## src/rtl/pipelined_rca_adder_pkg.sv

```systemverilog
// Shared helpers for the pipelined ripple-carry adder: stage count and slice bounds.
package pipelined_rca_adder_pkg;

  // Pipeline depth: one ripple slice per stage.
  function automatic int unsigned num_stages(input int unsigned width,
                                             input int unsigned chunk);
    return width / chunk;
  endfunction

  // Lowest bit index of slice k.
  function automatic int unsigned slice_lo(input int unsigned k,
                                           input int unsigned chunk);
    return k * chunk;
  endfunction

  // Highest bit index of slice k.
  function automatic int unsigned slice_hi(input int unsigned k,
                                           input int unsigned chunk);
    return (k * chunk) + chunk - 1;
  endfunction

  // Legal configuration: non-empty slice that tiles the word exactly.
  function automatic bit chunk_fits(input int unsigned width,
                                    input int unsigned chunk);
    return (chunk >= 1) && (chunk <= width) && ((width % chunk) == 0);
  endfunction

endpackage

```

## src/rtl/pipelined_rca_adder_rca_chunk.sv

```systemverilog
// Combinational CHUNK-bit ripple slice built from full_adder cells.

// Single-bit full adder cell.
module full_adder (
  input  logic a,
  input  logic b,
  input  logic cin,
  output logic s,
  output logic cout
);

  assign s    = a ^ b ^ cin;
  assign cout = (a & b) | (cin & (a ^ b));

endmodule

// Ripple slice; c_top is the carry into the slice's top bit (feeds overflow).
module rca_chunk #(
  parameter int unsigned CHUNK = 2
) (
  input  logic [CHUNK-1:0] a,
  input  logic [CHUNK-1:0] b,
  input  logic             cin,
  output logic [CHUNK-1:0] s,
  output logic             cout,
  output logic             c_top
);

  logic [CHUNK:0] w_c;

  assign w_c[0] = cin;

  // Carry chain through the cells.
  for (genvar i = 0; i < CHUNK; i++) begin : g_fa
    full_adder u_fa (
      .a    (a[i]),
      .b    (b[i]),
      .cin  (w_c[i]),
      .s    (s[i]),
      .cout (w_c[i+1])
    );
  end

  assign cout  = w_c[CHUNK];
  assign c_top = w_c[CHUNK-1];

endmodule

```

## src/rtl/pipelined_rca_adder.sv

```systemverilog
// Pipelined add/subtract: one CHUNK-bit ripple slice per stage, registered carry
// between stages, skewed operands and deskewed results, valid/ready on both ends.
module pipelined_rca_adder
  import pipelined_rca_adder_pkg::*;
#(
  parameter int unsigned WIDTH = 8,
  parameter int unsigned CHUNK = 2
) (
  input  logic             clk,
  input  logic             rst,
  input  logic             in_valid,
  output logic             in_ready,
  input  logic [WIDTH-1:0] a,
  input  logic [WIDTH-1:0] b,
  input  logic             cin,
  input  logic             sub,
  output logic             out_valid,
  input  logic             out_ready,
  output logic [WIDTH-1:0] sum,
  output logic             cout,
  output logic             ovf
);

  localparam int unsigned NS = num_stages(WIDTH, CHUNK);

  if (!chunk_fits(WIDTH, CHUNK)) begin : g_bad_cfg
    $error("pipelined_rca_adder: WIDTH must be a non-zero multiple of CHUNK");
  end

  // Per-stage registers: index k is the output of stage k.
  logic [NS-1:0]    r_v;
  logic [NS-1:0]    r_c;
  logic [WIDTH-1:0] r_a [NS];
  logic [WIDTH-1:0] r_b [NS];
  logic [WIDTH-1:0] r_s [NS];
  logic             r_ovf;

  // Per-stage inputs and slice results.
  logic [NS-1:0]    w_v_in;
  logic [NS-1:0]    w_c_in;
  logic [NS-1:0]    w_co;
  logic             w_ctop [NS];
  logic [WIDTH-1:0] w_a_in [NS];
  logic [WIDTH-1:0] w_b_in [NS];
  logic [WIDTH-1:0] w_s_in [NS];
  logic [WIDTH-1:0] w_s_nx [NS];
  logic [CHUNK-1:0] w_cs   [NS];
  logic             w_adv;

  // Whole pipeline moves only when the output slot is free or being drained.
  assign w_adv    = !r_v[NS-1] || out_ready;
  assign in_ready = w_adv;

  for (genvar k = 0; k < NS; k++) begin : g_stage
    localparam int unsigned LO = slice_lo(k, CHUNK);
    localparam int unsigned HI = slice_hi(k, CHUNK);

    if (k == 0) begin : g_first
      // Operand conditioning: subtract is A + ~B + 1.
      assign w_v_in[k] = in_valid;
      assign w_a_in[k] = a;
      assign w_b_in[k] = sub ? ~b : b;
      assign w_c_in[k] = sub | cin;
      assign w_s_in[k] = '0;
    end else begin : g_next
      assign w_v_in[k] = r_v[k-1];
      assign w_a_in[k] = r_a[k-1];
      assign w_b_in[k] = r_b[k-1];
      assign w_c_in[k] = r_c[k-1];
      assign w_s_in[k] = r_s[k-1];
    end

    rca_chunk #(.CHUNK(CHUNK)) u_chunk (
      .a     (w_a_in[k][HI:LO]),
      .b     (w_b_in[k][HI:LO]),
      .cin   (w_c_in[k]),
      .s     (w_cs[k]),
      .cout  (w_co[k]),
      .c_top (w_ctop[k])
    );

    // Result bits above the finished slices are still zero, so OR merges the new slice.
    assign w_s_nx[k] = w_s_in[k] | (WIDTH'(w_cs[k]) << LO);
  end

  // Stage registers with global stall and synchronous flush.
  always_ff @(posedge clk) begin
    if (rst) begin
      r_v   <= '0;
      r_c   <= '0;
      r_ovf <= 1'b0;
      for (int k = 0; k < int'(NS); k++) begin
        r_a[k] <= '0;
        r_b[k] <= '0;
        r_s[k] <= '0;
      end
    end else if (w_adv) begin
      r_v   <= w_v_in;
      r_c   <= w_co;
      r_ovf <= w_ctop[NS-1] ^ w_co[NS-1];
      for (int k = 0; k < int'(NS); k++) begin
        r_a[k] <= w_a_in[k];
        r_b[k] <= w_b_in[k];
        r_s[k] <= w_s_nx[k];
      end
    end
  end

  assign out_valid = r_v[NS-1];
  assign sum       = r_s[NS-1];
  assign cout      = r_c[NS-1];
  assign ovf       = r_ovf;

endmodule
```

## config.mk

```make
export PLATFORM = asap7
export DESIGN_NAME = pipelined_rca_adder
export DESIGN_NICKNAME = d
export VERILOG_FILES = /design/src/rtl/pipelined_rca_adder_pkg.sv /design/src/rtl/pipelined_rca_adder_rca_chunk.sv /design/src/rtl/pipelined_rca_adder.sv
export SDC_FILE = /design/constraint.sdc
export NUM_CORES = 1
export LEC_CHECK = 0
export BUFFER_PORTS_ARGS = -buffer_cell BUFx2_ASAP7_75t_R
export CAP_MARGIN = 20
export CORE_ASPECT_RATIO = 1.4
export CORE_MARGIN = 1
export CORE_UTILIZATION = 50
export CORNER = TC
export DETAILED_ROUTE_END_ITERATION = 12
export HOLD_SLACK_MARGIN = 6.0
export PLACE_DENSITY = 0.72
export RECOVER_POWER = 50
export SLEW_MARGIN = 20
export SYNTH_ARGS = -nofsm -noshare
export SYNTH_HDL_FRONTEND = slang
export SYNTH_SLANG_ARGS = --single-unit
```

## constraint.sdc

```tcl
# times in ps, capacitances in fF
create_clock -name clk -period 279 [get_ports clk]
set_input_delay 27.9 -clock clk [delete_from_list [all_inputs] [get_ports clk]]
set_output_delay 27.9 -clock clk [all_outputs]
set_load 2 [all_outputs]
```

==> results of run 1 <==
==> synthesized netlist by cell type (all sizes together) <==
master  instances
XNOR2           4
AO21            2
NAND2          40
FA              8
OR2             7
OA21            8
BUF            16
XOR2            5
OA211          46
NOR2            1
INV            45
DFFHQN         53
AOI21           3
==> final timing paths <==
path / depth (start not counted) / startpoint / slack [ps] / endpoint
worst max register to register: 6 / r_b[0][22]$_SDFFCE_PN0P_ / 36 / r_s[3][7]$_SDFFCE_PN0P_
worst min-delay path: 4 / rst / 9 / r_b[0][5]$_SDFFCE_PN0P_
worst max-delay path: 3 / r_v[3]$_SDFFE_PP0P_ / -7 / in_ready
worst min register to register: 1 / r_v[2]$_SDFFE_PP0P_ / 53 / r_v[3]$_SDFFE_PP0P_
==> cell type report <==
type                            count  area [sq um]
Clock buffer                        8         0.583
Fill cell                         368          26.8
Inverter                           45          2.25
Multi-Input combinational cell    124          14.0
Sequential cell                    53          15.5
Tap cell                           70          2.04
Timing Repair Buffer               42          3.16
==> state kept, by name (all words and copies together) (netlist names) <==
name and flops:
r_c 4, r_s 20, ovf 1, r_b 12
r_v 4, r_a 12
==> worst max-delay path: stages, from the launching register on <==
cell	delay, ps
DFFHQNx1_ASAP7_75t_R	69
NOR2x2_ASAP7_75t_R	27
CKINVDCx8_ASAP7_75t_R	29
BUFx2_ASAP7_75t_R	42
==> kinds of logic (layout without fill, tap and decap cells) <==
group                      after synthesis  in the layout  synth area share [%]
xor gates and xnor gates                 9              9                  4.37
DFF                                     53             53                  46.7
and+or+nand+nor                         48             48                  12.9
buffers and inverters                   61             95                  10.8
adders and majority gates                8              8                  4.94
AOI/OAI and AO/OA                       59             59                  20.3
==> report_power, final <==
part,switching [W],total (W),internal (W)
clock network,0.0000653,0.0000941,0.0000288
logic,0.0000323,0.0000731,0.0000408
registers,0.00000821,0.000254,0.000246
total,0.000106,0.000421,0.000315
==> cells in the final DEF (no fill, tap or decap), drive strengths merged <==
master / count
CKINVDC: 1
XOR2: 5
OA21: 8
XNOR2: 4
FA: 8
NAND2: 40
INV: 44
DFFHQN: 53
OR2: 7
BUF: 50
AOI21: 3
NOR2: 1
OA211: 46
AO21: 2
==> stage by stage <==
step                setup WS [ps]  hold WS (ps)
detailed placement           31.8          48.7
CTS                          1.03          7.38
global route                 2.54          6.37
finish                      -6.98          9.44
floorplan                    45.5          22.6
global placement             39.4          48.1
==> metal layers <==
metal  vias up  GRT usage, %  share of wire, %  wire (um)
M7           -             0                 0          0
M6           0             0                 0          0
M5           0          2.90               5.3         25
M4          27          2.14               4.7         22
M3          51          12.8                51        241
M2        1066          12.1                38        180
M1         807             -                 -          -
==> timing repair <==
item / CTS / global route
hold buffers: 6 / 0
hold endpoints to repair: 5 / 0
setup endpoints to repair: 0 / 1
resized for setup: 0 / 2
==> run_results.csv, run 1 <==
group,metric,value,unit
power,power-per-cell-area,11200,nW/um^2
timing,worst_slack,-6.98,ps
synthesis,synth_area_per_cell,0.139,sq um
place,finalWeightedCongestion,0.498,
floorplanning,row_count,35,
cells_and_area,final_layout_size_suffix_gt1_share,44.9,%
worst_hold_path,min_path_type,"in2reg",
synthesis,netlist-cell-type-count,17,
synthesis,post-synth-top-area-fraction,46.7,%
setup_path,critPathMaxFanout,64,
setup_path,worstPathRequired,251,ps
timing,final.period_utilization,103,%
timing,finalWorstPathRequiredPeriod,286,ps
floorplanning,design.die.area,103,sq um
global_route,total_routing_usage_gr,6.12,%
run_status,run_status,"finished, violations left",
cells_and_area,postLayoutCoreUtil,58.4,%
synthesis,mappedNetlistNets,268,
clock_tree,clock_tree.root_cell,"BUFx2_ASAP7_75t_R",
synthesis,postSynthCellCount,238,
synthesis,yosysTopAreaCell,"DFFHQNx1_ASAP7_75t_R",
synthesis,proportion_of_synthesized_chip_area_in_sequential_cells,46.7,%
timing,timing.setup.tns,-6.98,ps
global_route,total_congestion_overflow,0,
setup_path,cp.arrival,258,ps
global_route,grt_first_pass_wirelength,821,um
cells_and_area,layout.cell_area.non_filler,37.5,sq um
setup_path,critical_path_class,"reg2out",
place,dpl_cell_area,36.3,sq um
route,detailedRoute.firstPassIterationCount,2,
setup_path,start_kind,"flip-flop",
floorplanning,starting_density_of_the_core,51.4,%
route,routed_via_density,5.70,
route,detail-route-antenna-nets,0,
job,max_cap_violations,0,
floorplanning,die-height,11.6,um
cells_and_area,num-nets-final,301,
route,detailroute.via_count,1951,
setup_path,cp-end-kind,"output pin",
place,place_hpwl,316,um
global_route,grt_pass1_vias,2012,
floorplanning,die_width,8.87,um
clock_tree,max-clock-path-buffers,2,
timing,worst_slew_pin_slew,125,ps
cells_and_area,fin_cells,342,
clock_tree,insertion_delay,56,ps
power,total_leakage_power,31.4,nW
clock_tree,numClockSinks,53,
clock_tree,post_cts.repair.setup_buffers,0,
clock_tree,tritoncts,"done",
route,postRouteWirelength,469,um
route,initialDrtViolationCount,88,
clock_tree,cts_bufs_inserted,5,
place,dp_cells,328,
synthesis,synth-warning-count,1,
timing,worst_slew_margin_rel,60.8,%
route,wire_per_inst,1.37,um
timing,finalMaxSlewViolations,0,
synthesis,ys_seq_elements,53,
power,total_power,0.000421,W
run_status,failed_checks,"setup timing",
cells_and_area,area.growth.synth_to_final,13.5,%
clock_tree,h-tree-depth,2,
timing,hold_viol_final,0,
cells_and_area,antenna-diode-count,0,
timing,setup_repair_after_global_routing_missed_its_margin,"no",
clock_tree,worst_setup_hold_path_clk_slew,43,ps
timing,worst_clock_skew,4.77,ps
route,drcViolationCount,0,
global_route,grt_max_degree,65,
place,placement.io_buffers,33,
floorplanning,io_pins,34,
floorplanning,core_area,64.3,sq um
synthesis,synth.cell_area,33.1,sq um
timing,timing.final.setup_violations,1,
power,vdd_drop_max,2.31,mV
synthesis,synth_top_cells_by_area,"DFFHQNx1_ASAP7_75t_R 47%, OA211x2_ASAP7_75t_R 16%, NAND2x1_ASAP7_75t_R 11%, INVx1_ASAP7_75t_R 5.8%, FAx1_ASAP7_75t_R 4.9%",
timing,max_clock_freq,3.50,GHz
Power figures use the tool's default switching activity.
==> run 2: changes to the inputs <==
==> constraint.sdc (replaced) <==
# times in ps, capacitances in fF
create_clock -name clk -period 279 [get_ports clk]
set_input_delay 13.95 -clock clk [delete_from_list [all_inputs] [get_ports clk]]
set_output_delay 13.95 -clock clk [all_outputs]
set_load 2 [all_outputs]
==> run 2 against run 1 <==
  * The run now ends clean
  * Via count rose by 4.8%
  * Final area rose by 2.9%
  * Wire length rose by 1.1%
  * Sequential power barely moved
  * Setup slack improved by 24 ps
  * Clock skew rose by 1.1 ps
  * Sequential share of layout area fell by 1.2 points
  * Cell count rose by 4.4%
==> run_results.csv, run 2 (synthesis gave the netlist of run 1 again) <==
group,metric,value,unit
clock_tree,post_cts.repair.setup_buffers,0,
setup_path,crit_path_top_delay_cell,"DFFHQNx1_ASAP7_75t_R",
floorplanning,starting_density_of_the_core,51.4,%
floorplanning,io_pins,34,
global_route,total_congestion_overflow,0,
timing,finalMaxSlewViolations,0,
clock_tree,insertion_delay,58,ps
setup_path,critical_path_class,"reg2out",
clock_tree,ctsResizeCount,0,
setup_path,cp_cell_sequence,"NOR2x2 -> INVx5 -> BUFx2",
cells_and_area,top_register,"r_s",
clock_tree,numClockSinks,53,
timing,worst_clock_skew,5.91,ps
route,drcViolationCount,0,
place,place_hpwl,316,um
timing,timing.final.setup_violations,0,
route,routed_via_density,5.73,
setup_path,worstPathRequired,265,ps
route,detailroute.via_count,2045,
cells_and_area,seqCellArea,15.5,sq um
setup_path,cp.arrival,248,ps
timing,timing.setup.tns,0,ps
global_route,grt_first_pass_wirelength,862,um
cells_and_area,area.growth.synth_to_final,16.8,%
route,wire_per_inst,1.33,um
timing,finalWorstPathRequiredPeriod,262,ps
cells_and_area,num-nets-final,316,
place,pre_cts_worst_setup_slack,32.2,ps
floorplanning,row_count,35,
cells_and_area,layout.cells.most_common_list,"59 x BUFx2_ASAP7_75t_R, 53 x DFFHQNx1_ASAP7_75t_R, 46 x OA211x2_ASAP7_75t_R",
cells_and_area,postLayoutCoreUtil,60.1,%
route,detail-route-antenna-nets,0,
route,initialDrtViolationCount,58,
timing,final.period_utilization,93.9,%
timing,setup_repair_after_global_routing_missed_its_margin,"no",
place,finalWeightedCongestion,0.504,
cells_and_area,largest_reg_flops,20,
floorplanning,die_width,8.87,um
clock_tree,clock_tree.root_cell,"BUFx2_ASAP7_75t_R",
route,postRouteWirelength,474,um
setup_path,cp-end-kind,"output pin",
job,max_cap_violations,0,
power,total_leakage_power,32.6,nW
timing,worst_slack,16.9,ps
setup_path,critPathMaxFanout,64,
clock_tree,cts_bufs_inserted,5,
cells_and_area,fill_cells,357,
timing,worst_slew_pin_slew,120,ps
power,power-per-cell-area,11500,nW/um^2
timing,hold_viol_final,0,
run_status,run_status,"finished, final reports clean",
global_route,grt_max_degree,65,
route,detailedRoute.firstPassIterationCount,4,
global_route,total_routing_usage_gr,6.37,%
timing,max_clock_freq,3.82,GHz
setup_path,start_kind,"flip-flop",
floorplanning,die-height,11.6,um
timing,hold_slack,9.05,ps
global_route,grt_pass1_vias,2111,
worst_hold_path,min_path_type,"in2reg",
cells_and_area,multi_input_comb_area,14.0,sq um
clock_tree,h-tree-depth,2,
setup_path,slowest_delay,70,ps
cells_and_area,final_layout_size_suffix_gt1_share,47.7,%
clock_tree,max-clock-path-buffers,2,
clock_tree,tritoncts,"done",
cells_and_area,most_common_library_cell_in_the_layout_ignoring_fill_and_taps,"BUFx2_ASAP7_75t_R",
cells_and_area,antenna-diode-count,0,
clock_tree,worst_setup_hold_path_clk_slew,46,ps
floorplanning,design.die.area,103,sq um
timing,worst_slew_margin_rel,62.7,%
power,vdd_drop_max,2.36,mV
place,placement.io_buffers,33,
cells_and_area,biggestRegsByFlops,"r_s (20), r_a (12), r_b (12)",
floorplanning,core_area,64.3,sq um
==> run 2: where the power goes <==
group | switching, W | leakage [nW] | internal [W] | total (W)
Sequential | 0.00000814 | 11.9 | 0.000246 | 0.000254
Clock | 0.0000685 | 0.921 | 0.0000463 | 0.000115
Combinational | 0.0000333 | 19.8 | 0.0000438 | 0.0000771
Total | 0.000110 | 32.6 | 0.000336 | 0.000446
==> run 2: per-stage QoR <==
stage | cell area (sq um) | cells | total power (W)
6_report | 38.6 | 357 | 0.000446
3_3_place_gp | 36.3 | 328 | 0.000336
2_1_floorplan | 33.1 | 238 | 0.000325
4_1_cts | 38.6 | 357 | 0.000449
5_1_grt | 38.6 | 357 | 0.000458
3_5_place_dp | 36.3 | 328 | 0.000337
==> run 2: area by class of cell <==
cell class	count	area share (%)
clock buffer	8	2.08
sequential	53	40.0
tap	70	5.29
timing repair buffer	57	11.0
inverter	45	5.25
multi-input combinational	124	36.4
==> run 2: timing repair <==
item | CTS | global route
hold buffers | 21 | 0
endpoints found under the hold margin | 13 | 0
endpoints found under the setup margin | 0 | 0
==> run 2: metal layers <==
layer / GRT usage, % / routed length (um) / up-vias
M1: - / - / 837
M2: 13.1 / 177 / 1103
M3: 12.9 / 238 / 79
M4: 2.06 / 31 / 26
M5: 3.14 / 28 / 0
M6: 0 / 0 / 0
M7: 0 / 0 / -
==> run 2: worst max-delay path: cells and delay by family, from the launching register on <==
family | cells | cell delay, ps
buf+inv | 2 | 88
simple gates | 1 | 23
flops | 1 | 70
==> run 2: final timing paths <==
kind	from	end	slack [ps]	depth (start not counted)
min reg2reg	r_b[0][4]$_SDFFCE_PN0P_	r_b[0][4]$_SDFFCE_PN0P_	68	2
max reg2reg	r_b[0][22]$_SDFFCE_PN0P_	r_s[3][7]$_SDFFCE_PN0P_	33	6
max	r_v[3]$_SDFFE_PP0P_	in_ready	17	3
min	a[1]	r_s[0][1]$_SDFFCE_PN0P_	9	4
==> run 3: changes to the inputs <==
Settings changed: ABC_AREA from default to 1, PLACE_DENSITY 0.72 to 0.74.
Clock period 279 ps to 220 ps, I/O delays scaled along.
==> run 3 against run 2 <==
  * The flow now finishes with violations (setup timing)
  * Utilization increased by 0.24 points
  * Cell count increased by 34%
  * Register-to-register slack got worse by 33 ps
  * Clock power is 23% higher
  * Count of clock-buffer cells in the layout stayed put
  * Non-clock buffer count grew 32
  * First-iteration DRC count decreased by 50%
  * Wire length rose by 22%
  * Largest cell class is now multi-input gates
==> run_results.csv, run 3 <==
group,metric,value,unit
run_status,run_status,"finished, violations left",
run_status,failed_checks,"setup timing",
synthesis,synth_top_cells_by_area,"DFFHQNx1_ASAP7_75t_R 36%, NAND3x1_ASAP7_75t_R 17%, NAND2x1_ASAP7_75t_R 16%, INVx1_ASAP7_75t_R 6.9%, NAND2x2_ASAP7_75t_R 6.1%",
synthesis,synth-warning-count,1,
cells_and_area,top_register,"r_s",
synthesis,synth_area_per_cell,0.136,sq um
timing,timing.final.setup_violations,1,
timing,finalMaxSlewViolations,0,
floorplanning,core_area,84.6,sq um
route,m4_length,29,um
global_route,grt_pass1_vias,2499,
setup_path,critical_path_class,"reg2reg",
setup_path,crit_path_top_delay_cell,"DFFHQNx2_ASAP7_75t_R",
worst_hold_path,hold_path_depth,5,
place,finalWeightedCongestion,0.507,
power,power-per-cell-area,11100,nW/um^2
synthesis,postSynthCellCount,318,
route,total_m3_wirelength_after_detailed_routing,291,um
setup_path,cp-end-kind,"flip-flop",
global_route,grt_first_pass_wirelength,1030,um
timing,max_clock_freq,4.54,GHz
clock_tree,h-tree-depth,2,
setup_path,slowest_delay,70,ps
cells_and_area,final_layout_size_suffix_gt1_share,33.5,%
power,vdd_drop_max,3.35,mV
cells_and_area,fill_cells,450,
setup_path,total_number_of_cells_along_the_worst_setup_path,6,
power,total_leakage_power,42.1,nW
synthesis,synth_most_common_cell,"NAND2x1_ASAP7_75t_R",
setup_path,crit_path_leading_delay_family,"flip-flops",
cells_and_area,seqCellArea,15.5,sq um
cells_and_area,num-nets-final,426,
timing,hold_viol_final,0,
global_route,grt_max_degree,47,
route,postRouteWirelength,579,um
clock_tree,clock_tree.root_cell,"BUFx4_ASAP7_75t_R",
worst_hold_path,min_path_type,"in2reg",
route,m2_length,232,um
floorplanning,starting_density_of_the_core,51.3,%
cells_and_area,largest_reg_flops,20,
cells_and_area,most_common_library_cell_in_the_layout_ignoring_fill_and_taps,"NAND2x1_ASAP7_75t_R",
cells_and_area,antenna-diode-count,0,
setup_path,start_kind,"flip-flop",
setup_path,worst_r2r_path_depth,6,
global_route,total_congestion_overflow,0,
setup_path,cp.arrival,267,ps
timing,final.period_utilization,100,%
synthesis,yosysTopAreaCell,"DFFHQNx1_ASAP7_75t_R",
place,dpl_cell_area,46.7,sq um
cells_and_area,postLayoutCoreUtil,60.3,%
timing,worst_clock_skew,3.53,ps
synthesis,ys_seq_elements,53,
synthesis,mappedNetlistNets,348,
clock_tree,tritoncts,"done",
synthesis,proportion_of_synthesized_chip_area_in_sequential_cells,35.6,%
synthesis,postSynth.topFlopCell,"DFFHQNx1_ASAP7_75t_R",
clock_tree,insertion_delay,58,ps
floorplanning,io_pins,34,
cells_and_area,layout.cell_area.non_filler,51.0,sq um
route,drcViolationCount,0,
setup_path,path_buf_inv,3,
cells_and_area,multi_input_comb_area,21.9,sq um
route,routed_via_density,5.21,
setup_path,critPathMaxFanout,31,
synthesis,asyncSetResetFlopFracSynth,0,%
route,detail-route-antenna-nets,0,
route,top_layer_used,"M5",
clock_tree,worst_setup_hold_path_clk_slew,28,ps
cells_and_area,layout.cells.most_common_list,"79 x NAND2x1_ASAP7_75t_R, 70 x BUFx2_ASAP7_75t_R, 65 x INVx1_ASAP7_75t_R",
place,pre_cts_worst_setup_slack,-6.05,ps
timing,timing.setup.tns,-0.263,ps
timing,setup_repair_after_global_routing_missed_its_margin,"yes",
clock_tree,numClockSinks,53,
route,detailedRoute.firstPassIterationCount,3,
route,wire_per_inst,1.21,um
setup_path,worstPathRequired,266,ps
synthesis,yosys-top-cells-count,"79 x NAND2x1_ASAP7_75t_R, 68 x INVx1_ASAP7_75t_R, 53 x DFFHQNx1_ASAP7_75t_R",
synthesis,post-synth-top-area-fraction,35.6,%
synthesis,netlist-cell-type-count,19,
clock_tree,cts_bufs_inserted,5,
place,place_hpwl,389,um
place,placement.io_buffers,33,
synthesis,synth.cell_area,43.4,sq um
clock_tree,max-clock-path-buffers,2,
setup_path,cp_cell_sequence,"BUFx6f -> INVx3 -> AOI21x1 -> BUFx10 -> NAND2x1 -> NAND2x2",
timing,worst_slack,-0.263,ps
timing,worst_slew_pin_slew,112,ps
floorplanning,die_width,9.87,um
route,initialDrtViolationCount,29,
global_route,total_routing_usage_gr,6.09,%
cells_and_area,area.growth.synth_to_final,17.6,%
floorplanning,die-height,13.0,um
timing,finalWorstPathRequiredPeriod,220,ps
cells_and_area,biggestRegsByFlops,"r_s (20), r_a (12), r_b (12)",
floorplanning,row_count,40,
route,detailroute.via_count,2484,
job,max_cap_violations,0,
timing,worst_slew_margin_rel,65.1,%
floorplanning,design.die.area,129,sq um
-- run 3: changes by cell type after synthesis, sizes merged --
cell / previous run / this run
BUF: 16 / 18
NAND2: 40 / 97
OA211: 46 / 0
NAND3: 0 / 45
XNOR2: 4 / 1
OAI21: 0 / 7
INV: 45 / 70
XOR2: 5 / 8
OA21: 8 / 1
OR2: 7 / 1
AOI21: 3 / 8
AO21: 2 / 0
-- run 3: stage by stage --
| stage | instances | hold WS, ps | total power, W |
|---|---|---|---|
| 2_1_floorplan | 318 | 13.6 | 0.000413 |
| 3_3_place_gp | 426 | 33.1 | 0.000423 |
| 3_5_place_dp | 426 | 33.7 | 0.000423 |
| 4_1_cts | 471 | 6.90 | 0.000567 |
| 5_1_grt | 477 | 7.58 | 0.000581 |
| 6_report | 477 | 8.29 | 0.000564 |
-- run 3: worst min-delay path: cells and delay by family --
| family | cells | cell delay, ps |
|---|---|---|
| and+or+nand+nor | 2 | 22 |
| buffers and inverters | 3 | 50 |
-- run 3: cell type report --
type | instances | area share (%)
timing repair buffer | 89 | 14.5
multi-input combinational | 177 | 43.0
inverter | 70 | 6.17
tap | 80 | 4.57
sequential | 53 | 30.3
clock buffer | 8 | 1.43
-- run 3: kinds of logic after synthesis --
group           count (synthesis)  synth area share (%)
buf+inv                        88                  13.8
fa+ha+maj                       8                  3.76
simple gates                  144                  39.2
flops                          53                  35.6
xor+xnor                        9                  3.33
compound gates                 16                  4.27
-- run 3: routing by layer --
layer  track usage, %  up-vias
M7                  0        -
M1                  -     1066
M6                  0        0
M2               12.7     1329
M5               2.27        0
M4               2.11       26
M3               12.6       63
-- run 3: final timing paths --
kind                       start                 endpoint  slack (ps)
max          r_v[3]$_SDFFE_PP0P_  r_s[3][0]$_SDFFCE_PN0P_        -0.3
min                         a[2]  r_a[0][2]$_SDFFCE_PN0P_           8
max reg2reg  r_v[3]$_SDFFE_PP0P_  r_s[3][0]$_SDFFCE_PN0P_        -0.3
min reg2reg  r_v[1]$_SDFFE_PP0P_      r_v[2]$_SDFFE_PP0P_          65
-- run 3: what timing repair did --
| item | in CTS | in global routing |
|---|---|---|
| setup endpoints to repair | 3 | 32 |
| hold endpoints to repair | 21 | 0 |
| hold buffers | 34 | 0 |
| resized for setup | 3 | 6 |
| cloned | 1 | 0 |
| pin swaps | 1 | 3 |
| setup buffers | 2 | 6 |
-- run 3: power by group --
part / internal, W / total, W / switching [W]
logic: 0.0000458 / 0.000113 / 0.0000671
registers: 0.000305 / 0.000310 / 0.00000489
clock network: 0.0000549 / 0.000141 / 0.0000864
